<file path="config.mk">
export PLATFORM = asap7
export DESIGN_NAME = serial_byte_receiver
export DESIGN_NICKNAME = d
export VERILOG_FILES = /design/src/rtl/serial_byte_receiver.sv
export SDC_FILE = /design/constraint.sdc
export NUM_CORES = 1
export LEC_CHECK = 0
export BUFFER_PORTS_ARGS = -buffer_cell BUFx2_ASAP7_75t_R
export CORE_ASPECT_RATIO = 0.7
export CORE_MARGIN = 3
export CORE_UTILIZATION = 55
export CORNER = BC
export DETAILED_ROUTE_END_ITERATION = 10
export GPL_TIMING_DRIVEN = 1
export PLACE_DENSITY = 0.75
export SYNTH_ARGS = -nofsm -noshare
export SYNTH_HDL_FRONTEND = slang
export SYNTH_SLANG_ARGS = --single-unit
</file>
<file path="constraint.sdc">
# times in ps, capacitances in fF
create_clock -name clk -period 636 [get_ports clk]
set_clock_uncertainty 10 [all_clocks]
set_input_delay 63.6 -clock clk [delete_from_list [all_inputs] [get_ports clk]]
set_output_delay 63.6 -clock clk [all_outputs]
set_load 1 [all_outputs]
</file>
<file path="src/rtl/serial_byte_receiver.sv">
// serial_byte_receiver: ser_clk-oversampled byte deserializer with frame counting and a byte FIFO; define RX_MSB_FIRST_EN for MSB-first assembly
module serial_byte_receiver #(
  parameter int FRAME_BYTES = 10,
  parameter int FIFO_DEPTH = 4,
  parameter int CNT_W = 8
) (
  input  logic             clk,
  input  logic             reset,
  input  logic             ser_clk,
  input  logic             ser_data,
  input  logic             ser_active,
  input  logic             out_ready,
  output logic [7:0]       out_data,
  output logic             out_valid,
  output logic [CNT_W-1:0] byte_count,
  output logic             frame_done,
  output logic             overflow,
  output logic             frame_err
);
  localparam int AW = $clog2(FIFO_DEPTH);
  typedef enum logic [1:0] {IDLE, SHIFT, DONE} state_t;
  state_t state_q, state_d;
  logic [1:0] sclk_q, sdat_q, sact_q;
  logic sclk_prev_q;
  logic rise, act, bit_in;
  logic [2:0] bit_cnt_q, bit_cnt_d, pos;
  logic [7:0] shift_q, shift_d, shift_nx;
  logic [CNT_W-1:0] byte_cnt_q, byte_cnt_d;
  logic ovf_q, ovf_d, ferr_q, ferr_d;
  logic push, pop, full, wr_en;
  logic [7:0] mem_q [FIFO_DEPTH];
  logic [AW-1:0] wr_q, rd_q;
  logic [AW:0] cnt_q;
  assign rise = sclk_q[1] & ~sclk_prev_q;
  assign act = sact_q[1];
  assign bit_in = sdat_q[1];
`ifdef RX_MSB_FIRST_EN
  assign pos = 3'd7 - bit_cnt_q;
`else
  assign pos = bit_cnt_q;
`endif
  assign full = cnt_q == (AW+1)'(FIFO_DEPTH);
  assign out_valid = cnt_q != '0;
  assign pop = out_valid & out_ready;
  assign wr_en = push & (~full | pop);
  assign out_data = mem_q[rd_q];
  assign byte_count = byte_cnt_q;
  assign frame_done = state_q == DONE;
  assign overflow = ovf_q;
  assign frame_err = ferr_q;
  always_comb begin
    state_d = state_q;
    bit_cnt_d = bit_cnt_q;
    shift_d = shift_q;
    byte_cnt_d = byte_cnt_q;
    ovf_d = ovf_q;
    ferr_d = ferr_q;
    push = 1'b0;
    shift_nx = shift_q;
    shift_nx[pos] = bit_in;
    case (state_q)
      IDLE: if (act) begin
        state_d = SHIFT;
        bit_cnt_d = '0;
        byte_cnt_d = '0;
        ovf_d = 1'b0;
        ferr_d = 1'b0;
      end
      SHIFT: if (!act) begin
        state_d = IDLE;
        ferr_d = 1'b1;
        bit_cnt_d = '0;
      end else if (rise) begin
        shift_d = shift_nx;
        bit_cnt_d = bit_cnt_q + 3'd1;
        if (bit_cnt_q == 3'd7) begin
          push = 1'b1;
          byte_cnt_d = byte_cnt_q + 1'b1;
          ovf_d = ovf_q | (full & ~pop);
          if (byte_cnt_d == CNT_W'(FRAME_BYTES)) state_d = DONE;
        end
      end
      DONE: if (!act) state_d = IDLE;
      default: state_d = IDLE;
    endcase
  end
  always_ff @(posedge clk) begin
    if (reset) begin
      state_q <= IDLE;
      {sclk_q, sdat_q, sact_q, sclk_prev_q} <= '0;
      bit_cnt_q <= '0;
      shift_q <= '0;
      byte_cnt_q <= '0;
      ovf_q <= 1'b0;
      ferr_q <= 1'b0;
    end else begin
      state_q <= state_d;
      sclk_q <= {sclk_q[0], ser_clk};
      sdat_q <= {sdat_q[0], ser_data};
      sact_q <= {sact_q[0], ser_active};
      sclk_prev_q <= sclk_q[1];
      bit_cnt_q <= bit_cnt_d;
      shift_q <= shift_d;
      byte_cnt_q <= byte_cnt_d;
      ovf_q <= ovf_d;
      ferr_q <= ferr_d;
    end
  end
  always_ff @(posedge clk) begin
    if (reset) begin
      for (int i = 0; i < FIFO_DEPTH; i++) mem_q[i] <= '0;
      wr_q <= '0;
      rd_q <= '0;
      cnt_q <= '0;
    end else begin
      if (wr_en) mem_q[wr_q] <= shift_nx;
      wr_q <= wr_q + AW'(wr_en);
      rd_q <= rd_q + AW'(pop);
      cnt_q <= cnt_q + (AW+1)'(wr_en) - (AW+1)'(pop);
    end
  end
endmodule

</file>
=== Word-level counts from Yosys, hierarchy flattened ===
Memory sizes are Yosys's and may differ from the RTL's. A register that Yosys moved wholly into a read port is not among the register bits.
Index checks and enable logic that the tools add are counted.

* Register bits after elaboration: 37
* Latch bits: 0
* Memory bits (writable): 32
* Bits in read-only memories: 0
* Memories: 1

{| class="wikitable"
|+ Memories
! memory !! words !! bits a word !! read ports !! clocked after Yosys merged registers in !! wr ports !! RTL line !! text
|-
| mem_q || 4 || 8 || 1 || 1 || 4 || 31 || <nowiki>logic [7:0] mem_q [FIFO_DEPTH];</nowiki>
|}

* $add $sub $neg: 6
* Multipliers: 0
* Div/mod/pow operators: 0
* Order comparisons: 2
* Equal/unequal tests: 14
* Shift operators: 0
* Muxes and demuxes: 39
* Bitwise operators: 9
* Reduce and logical (&&, ||, !) cells: 10

{| class="wikitable"
|+ Operators with widths
! kind !! number
|-
| 2-to-1 mux 8 bit || 5
|-
| 2-to-1 mux 1 bit || 16
|-
| 2-to-1 mux 2 bit || 8
|-
| one-hot mux 8 bit (2 select lines) || 1
|-
| != test 2 bit, second input constant || 6
|-
| AND reduction 5 bit || 2
|-
| 2-to-1 mux 3 bit || 3
|-
| != test 3 bit, second input constant || 3
|-
| AND reduction 3 bit || 3
|-
| adder 8 x 1 -> 8 bit, second input constant || 1
|-
| bitwise mux 8 bit || 1
|-
| == test 8 x 4 -> 1 bit, second input constant || 1
|-
| OR reduction 8 bit || 1
|-
| == test 3 bit, second input constant || 2
|-
| one-hot mux 2 bit (3 select lines) || 1
|-
| one-hot mux 3 bit (2 select lines) || 1
|-
| adder 2 x 1 -> 2 bit || 2
|-
| bitwise AND 1 bit || 4
|-
| less-than comparator 3 x 4 -> 1 bit, second input constant || 1
|-
| one-hot mux 1 bit (2 select lines) || 2
|-
| adder 3 x 1 -> 3 bit || 1
|-
| adder 3 x 1 -> 3 bit, second input constant || 1
|-
| demux 1 bit (select 3 bit) || 1
|-
| >= comparator 3 x 1 -> 1 bit, second input constant || 1
|-
| other kinds (9) || 12
|}

=== Depth between registers and ports, before layout ===
Gate-level depths: netlist of run 1.

* Word-level depth: 11
* Gate-level depth with buffers: 8

=== Least setup slack after synthesis of run 1 ===
No wires, ideal clock.

* Path type: reg-to-reg
* From: reg state_q[1]
* To: mem mem_q[2][5]
* Arrival time: 200.9 ps
* Setup slack: 410.0 ps
* Cell stages (with the launch flop): 9
* Path through: DFFHQNx1 -> INVx3 -> OR5x1 -> BUFx3 -> OR4x1 -> BUFx3 -> BUFx3 -> OAI21x1 -> OA21x2

{| class="wikitable"
|+ RTL lines
! element !! RTL line !! text
|-
| start: declaration || 22 || <nowiki>state_t state_q, state_d;</nowiki>
|-
| start signal: assignment || 97 || <nowiki>state_q <= state_d;</nowiki>
|-
| end: declaration || 31 ||
|}

==> results of run 1 <==
path summary, 6_finish.rpt:
| check | startpoint | endpoint | slack, ps | cells past startpoint |
|---|---|---|---|---|
| min | ser_active | sact_q[0]$_SDFF_PP0_ | 16 | 2 |
| max reg2reg | state_q[0]$_SDFFE_PP0P_ | mem_q[3][3]$_DFFE_PP_ | 329 | 4 |
| max | rd_q[0]$_SDFF_PP0_ | out_data[1] | 308 | 3 |
| min reg2reg | sact_q[0]$_SDFF_PP0_ | sact_q[1]$_SDFF_PP0_ | 23 | 1 |
sequential cells by signal, summed over array words and instances, names as in the netlist:
register / cells
sclk_prev_q: 1
bit_cnt_q: 3
cnt_q: 3
byte_count: 8
shift_q: 8
rd_q: 2
overflow: 1
state_q: 2
sact_q: 2
sdat_q: 2
frame_err: 1
mem_q: 32
sclk_q: 2
wr_q: 2
worst max-delay path, delay by kind of cell, from the launching register on:
kind,cells,cell delay [ps]
AOI/OAI and AO/OA,2,71
DFF,1,107
buffers and inverters,1,15
stage by stage:
stage / hold WS (ps) / utilization (%) / cell area (sq um)
after floorplan: 22.8 / - / 52.4
after global placement: 22.9 / 58.8 / 53.5
after detailed placement: 23.1 / 58.8 / 53.5
after CTS: 15.0 / 60.8 / 55.3
after global routing: 13.3 / 60.8 / 55.3
final: 16.5 / 60.8 / 55.3
kinds of logic after synthesis:
| family | after synthesis |
|---|---|
| AND/OR/NAND/NOR | 155 |
| AO/OA/AOI/OAI | 117 |
| buffers and inverters | 73 |
| flip-flops | 69 |
| XOR/XNOR | 5 |
area by class of cell:
type / instances / area share (%)
Multi-Input combinational cell: 277 / 50.5
Sequential cell: 69 / 36.4
Inverter: 43 / 3.45
Timing Repair Buffer: 25 / 3.30
Tap cell: 58 / 3.06
Clock buffer: 11 / 2.66
Clock inverter: 5 / 0.659
power groups by stage:
stage | clock (mW) | combinational (mW) | sequential, mW
floorplan | 0 | 0.00819 | 0.170
global placement | 0 | 0.00895 | 0.171
detailed placement | 0 | 0.00905 | 0.171
CTS | 0.126 | 0.00906 | 0.165
global route | 0.131 | 0.00952 | 0.165
finish | 0.125 | 0.00904 | 0.165
routing by layer:
| layer | part of all wire, % | up-vias | wire length, microns |
|---|---|---|---|
| M7 | 0 | - | 0 |
| M1 | - | 1473 | - |
| M5 | 1.2 | 0 | 12 |
| M4 | 10 | 29 | 98 |
| M6 | 0 | 0 | 0 |
| M2 | 43 | 1950 | 413 |
| M3 | 46 | 167 | 439 |
placed cells by master (no fill, tap or decap), types with 8 or more instances in the layout:
cell,netlist,layout
DFFHQNx1,69,69
INVx1,42,42
NAND2x1,33,33
AO21x1,33,33
OA211x2,31,31
OR4x1,27,27
BUFx2,20,25
OAI21x1,22,22
OR3x1,22,22
NOR2x1,21,21
AND2x2,15,15
OA21x2,14,14
OR2x2,12,12
AOI21x1,12,12
AND4x1,9,9
BUFx4,0,9
AND3x1,8,8
==> summary.txt, run 1 <==
status = finished, final reports clean
critical path arrival = 254 ps
crit path capture type = output pin
CTS-repair resized insts = 0
Synth Instances = 419
M3 usage in global routing = 8.52%
clk sinks = 69
sequential cell area = 20.1 sq um
Routed Antenna Nets = 0
Layout Cells excl Fill = 488
min-delay worst type = in2reg
first-pass GRT wire length = 1.56 mm
# fillers = 487
First DRT Iteration DRCs = 130
post-synth cell types = 31
DR WL/cell = 1.98 microns
layout cell share with drive strength beyond 1 = 28.1%
final worst setup slack = 308 ps
Internal = 229 uW
Switching Share = 23.3%
Area growth syn-to-layout = 5.54%
post-placement cell count = 472
critical path type = reg2out
hold buffers post-CTS = 0
gpl congestion = 0.537
pwr dens = 5400 nW/um^2
CTS Buf Count = 9
LEAKAGE = 36.0 nW
RSZ-0062 raised after global routing = no
CTS tree = built
Yosys top cell area share = 38.4%
crit path time final = 328 ps
post-synthesis sequential area ratio = 38.4%
syn_nets = 425
Synth area leaders = DFFHQNx1, OA211x2, AO21x1, NAND2x1, OR4x1
via count = 3619
Primary FF master, synth = DFFHQNx1
gr busiest metal = M2
Ys Warns = 1
PortBufs = 25
depth of the CTS H-tree = 3
adder-cell area share of the yosys netlist = 0%
Site Rows = 29
share of power burned in registers = 55.2%
final worst path period share = 51.5%
Fin. Hold Viols = 0
M2 Track Usage GR = 11.7%
Slowest-stage cell, CP = DFFHQNx1
chip height = 14.2 microns
main combinational cell family by area after synthesis = simple AND/OR/NAND/NOR gates
post-synthesis simple-gate area fraction = 27.6%
Yosys top cell by area = DFFHQNx1
max cap viols = 0
post-route setup TNS = 0 ps
GR Overflow Total = 0
total power = 299 uW
M4 usage = 2.33%
DRT Pass-1 Iters = 4
clock slew at reported path FFs = 17 ps
pre-CTS setup slack = 306 ps
Req. time, crit path = 562 ps
sw power = 69.6 uW
top-count cell post-synth = DFFHQNx1
number of diodes = 0
CP max FO = 32
residual DRC count = 0
worst ir drop on vdd = 0.00130 V
Core Region = 90.9 sq um
Combinational Power Share = 3.0%
Rel. slew slack = 35.5%
Final nets = 431
DIE AREA = 250 sq um
largest net degree at the start of global routing = 49
fmax = 3.05 GHz
CP cell instances = OA211x2 -> AO21x1 -> BUFx2
final max-slew violation count = 0
synth cell count leaders = DFFHQNx1, INVx1, AO21x1, NAND2x1, OA211x2
final setup vio count = 0
Clock Power Share = 41.8%
clk root buf = BUFx4
Synth async-reset ratio = 0%
Critical Path Max Stage Delay = 107 ps
#FFs+latches synth = 69
mean post-synth cell area = 0.125 sq um
I/O Pins = 26
CTS max path bufs = 2
Die X = 17.7 microns
Slew @ Worst Pin = 206 ps
crit start category = register
detailed placer's ending HPWL = 707 microns
Compound-Gate Fraction of Synth Area = 24.2%
total routing usage reported by global routing = 4.82%
Initial Utilization = 57.6%
Vias/cell = 7.42
worst-skew pair later-pin latency = 47 ps
area of the multi-input gates = 27.9 sq um
xor/xnor share of the synthesized area = 1.56%
number of global-route vias before repair = 3197
post-CTS setup buffers = 0
final wirelength = 964 microns
Syn Std Cell Area = 52.4 sq um
Note: power is estimated with default switching activity, not from simulation.
==> run 2, diff against run 1 <==
clock period = 340 ps   (was 636 ps; I/O delays follow)
==> run 2 against run 1 <==
Net effect:
- global-route usage grew 0.23 points
- wire length is 7.0% higher
- critical path depth is 1 higher
- utilization up 1.2 points
- design area is 2.0% higher
- power increased by 95%
- critical path type unchanged
- largest power group unchanged
==> summary.txt, run 2 (synthesis results as in run 1) <==
worst ir drop on vdd = 0.00344 V
pre-CTS setup slack = 83.2 ps
depth of the CTS H-tree = 3
number of diodes = 0
clock slew at reported path FFs = 18 ps
final max-slew violation count = 0
most frequent cells in the layout = DFFHQNx1, INVx1, NAND2x1, AO21x1, BUFx2
final setup vio count = 0
number of global-route vias before repair = 3321
first-pass GRT wire length = 1.64 mm
PortBufs = 25
GR Overflow Total = 0
CTS max path bufs = 2
fmax = 3.89 GHz
hold path start = reset
FF-to-FF Start = state_q[0]$_SDFFE_PP0P_
Area growth syn-to-layout = 7.63%
M2 Track Usage GR = 12.2%
largest net degree at the start of global routing = 33
Rel. slew slack = 62.8%
DIE AREA = 250 sq um
gr busiest metal = M2
via count = 3783
DRT Pass-1 Iters = 3
detailed placer's ending HPWL = 752 microns
crit start category = register
Final nets = 442
min-delay worst type = in2reg
CTS Buf Count = 9
Worst Setup SP = rd_q[1]$_SDFF_PP0_
pwr dens = 10300 nW/um^2
crit path capture type = output pin
final worst path period share = 75.6%
CP max FO = 11
Req. time, crit path = 296 ps
status = finished, final reports clean
critical path type = reg2out
post-CTS setup buffers = 0
Initial Utilization = 57.6%
M4 usage = 2.30%
Vias/cell = 7.58
Core Util, Final = 62.0%
crit path time final = 257 ps
total routing usage reported by global routing = 5.04%
flip-flop count of the largest register after layout = 32
Largest Register = mem_q
I/O Pins = 26
RSZ-0062 raised after global routing = no
Die X = 17.7 microns
Site Rows = 29
First DRT Iteration DRCs = 67
Fin. Hold Viols = 0
Slew @ Worst Pin = 119 ps
M3 usage in global routing = 9.03%
residual DRC count = 0
post-route setup TNS = 0 ps
LEAKAGE = 37.1 nW
clk root buf = BUFx4
critical path arrival = 213 ps
gpl congestion = 0.571
final wirelength = 1.03 mm
max cap viols = 0
Core Region = 90.9 sq um
commonest non-fill, non-tap cell in the layout = DFFHQNx1
DR WL/cell = 2.07 microns
chip height = 14.2 microns
CTS tree = built
final worst setup slack = 83.0 ps
clk sinks = 69
layout cell share with drive strength beyond 1 = 29.9%
Routed Antenna Nets = 0
worst-skew pair later-pin latency = 47 ps
-- run 2: changes by cell type in the layout (fill, tap and decap cells not counted) --
cell    delta
BUFx2      +7
BUFx12     +1
INVx5      +2
BUFx3      +5
INVx3      -4
-- run 2: metal layers --
layer  routed length [microns]  part of all wire [%]  vias to the layer above
M1                           -                     -                     1496
M6                           0                     0                        0
M2                         444                    43                     2051
M7                           0                     0                        -
M4                         114                    11                       32
M5                          18                   1.7                        0
M3                         455                    44                      204
-- run 2: layout make-up --
type / instances / area, sq um
sequential: 69 / 20.1
timing repair buffer: 36 / 2.70
clock inverter: 3 / 0.277
clock buffer: 13 / 1.78
inverter: 43 / 1.91
fill: 485 / 34.5
tap: 58 / 1.69
multi-input combinational: 277 / 27.9
-- run 2: worst paths after layout --
path / cells after the start / slack (ps) / endpoint
worst max-delay path: 4 / 83 / out_data[1]
worst min-delay path: 2 / 4 / cnt_q[1]$_SDFF_PP0_
worst max register to register: 4 / 83 / mem_q[3][2]$_DFFE_PP_
worst min register to register: 1 / 23 / sact_q[1]$_SDFF_PP0_
-- run 2: through the flow --
stage	cells	area [sq um]	power [mW]	hold slack, ps
global placement	477	53.9	0.337	22.9
global route	499	56.4	0.595	2.84
finish	499	56.4	0.583	3.59
detailed placement	477	53.9	0.337	23.1
floorplan	419	52.4	0.334	22.8
CTS	499	56.4	0.585	2.73
-- run 2: power by group --
part	switching [mW]	leakage (nW)	internal, mW
Combinational	0.0121	24.0	0.00703
Sequential	0.00208	11.4	0.306
Clock	0.117	1.71	0.139
Total	0.131	37.1	0.452
-- run 2: timing repair --
item                      CTS  global route
gates resized for setup     0             0
hold buffers                6             0
hold endpoints to repair    3             0
-- run 2: worst max-delay path: stages, from the launching register on --
cell	delay, ps
DFFHQNx1	65
INVx1	30
OA211x2	38
AO21x1	17
BUFx2	15
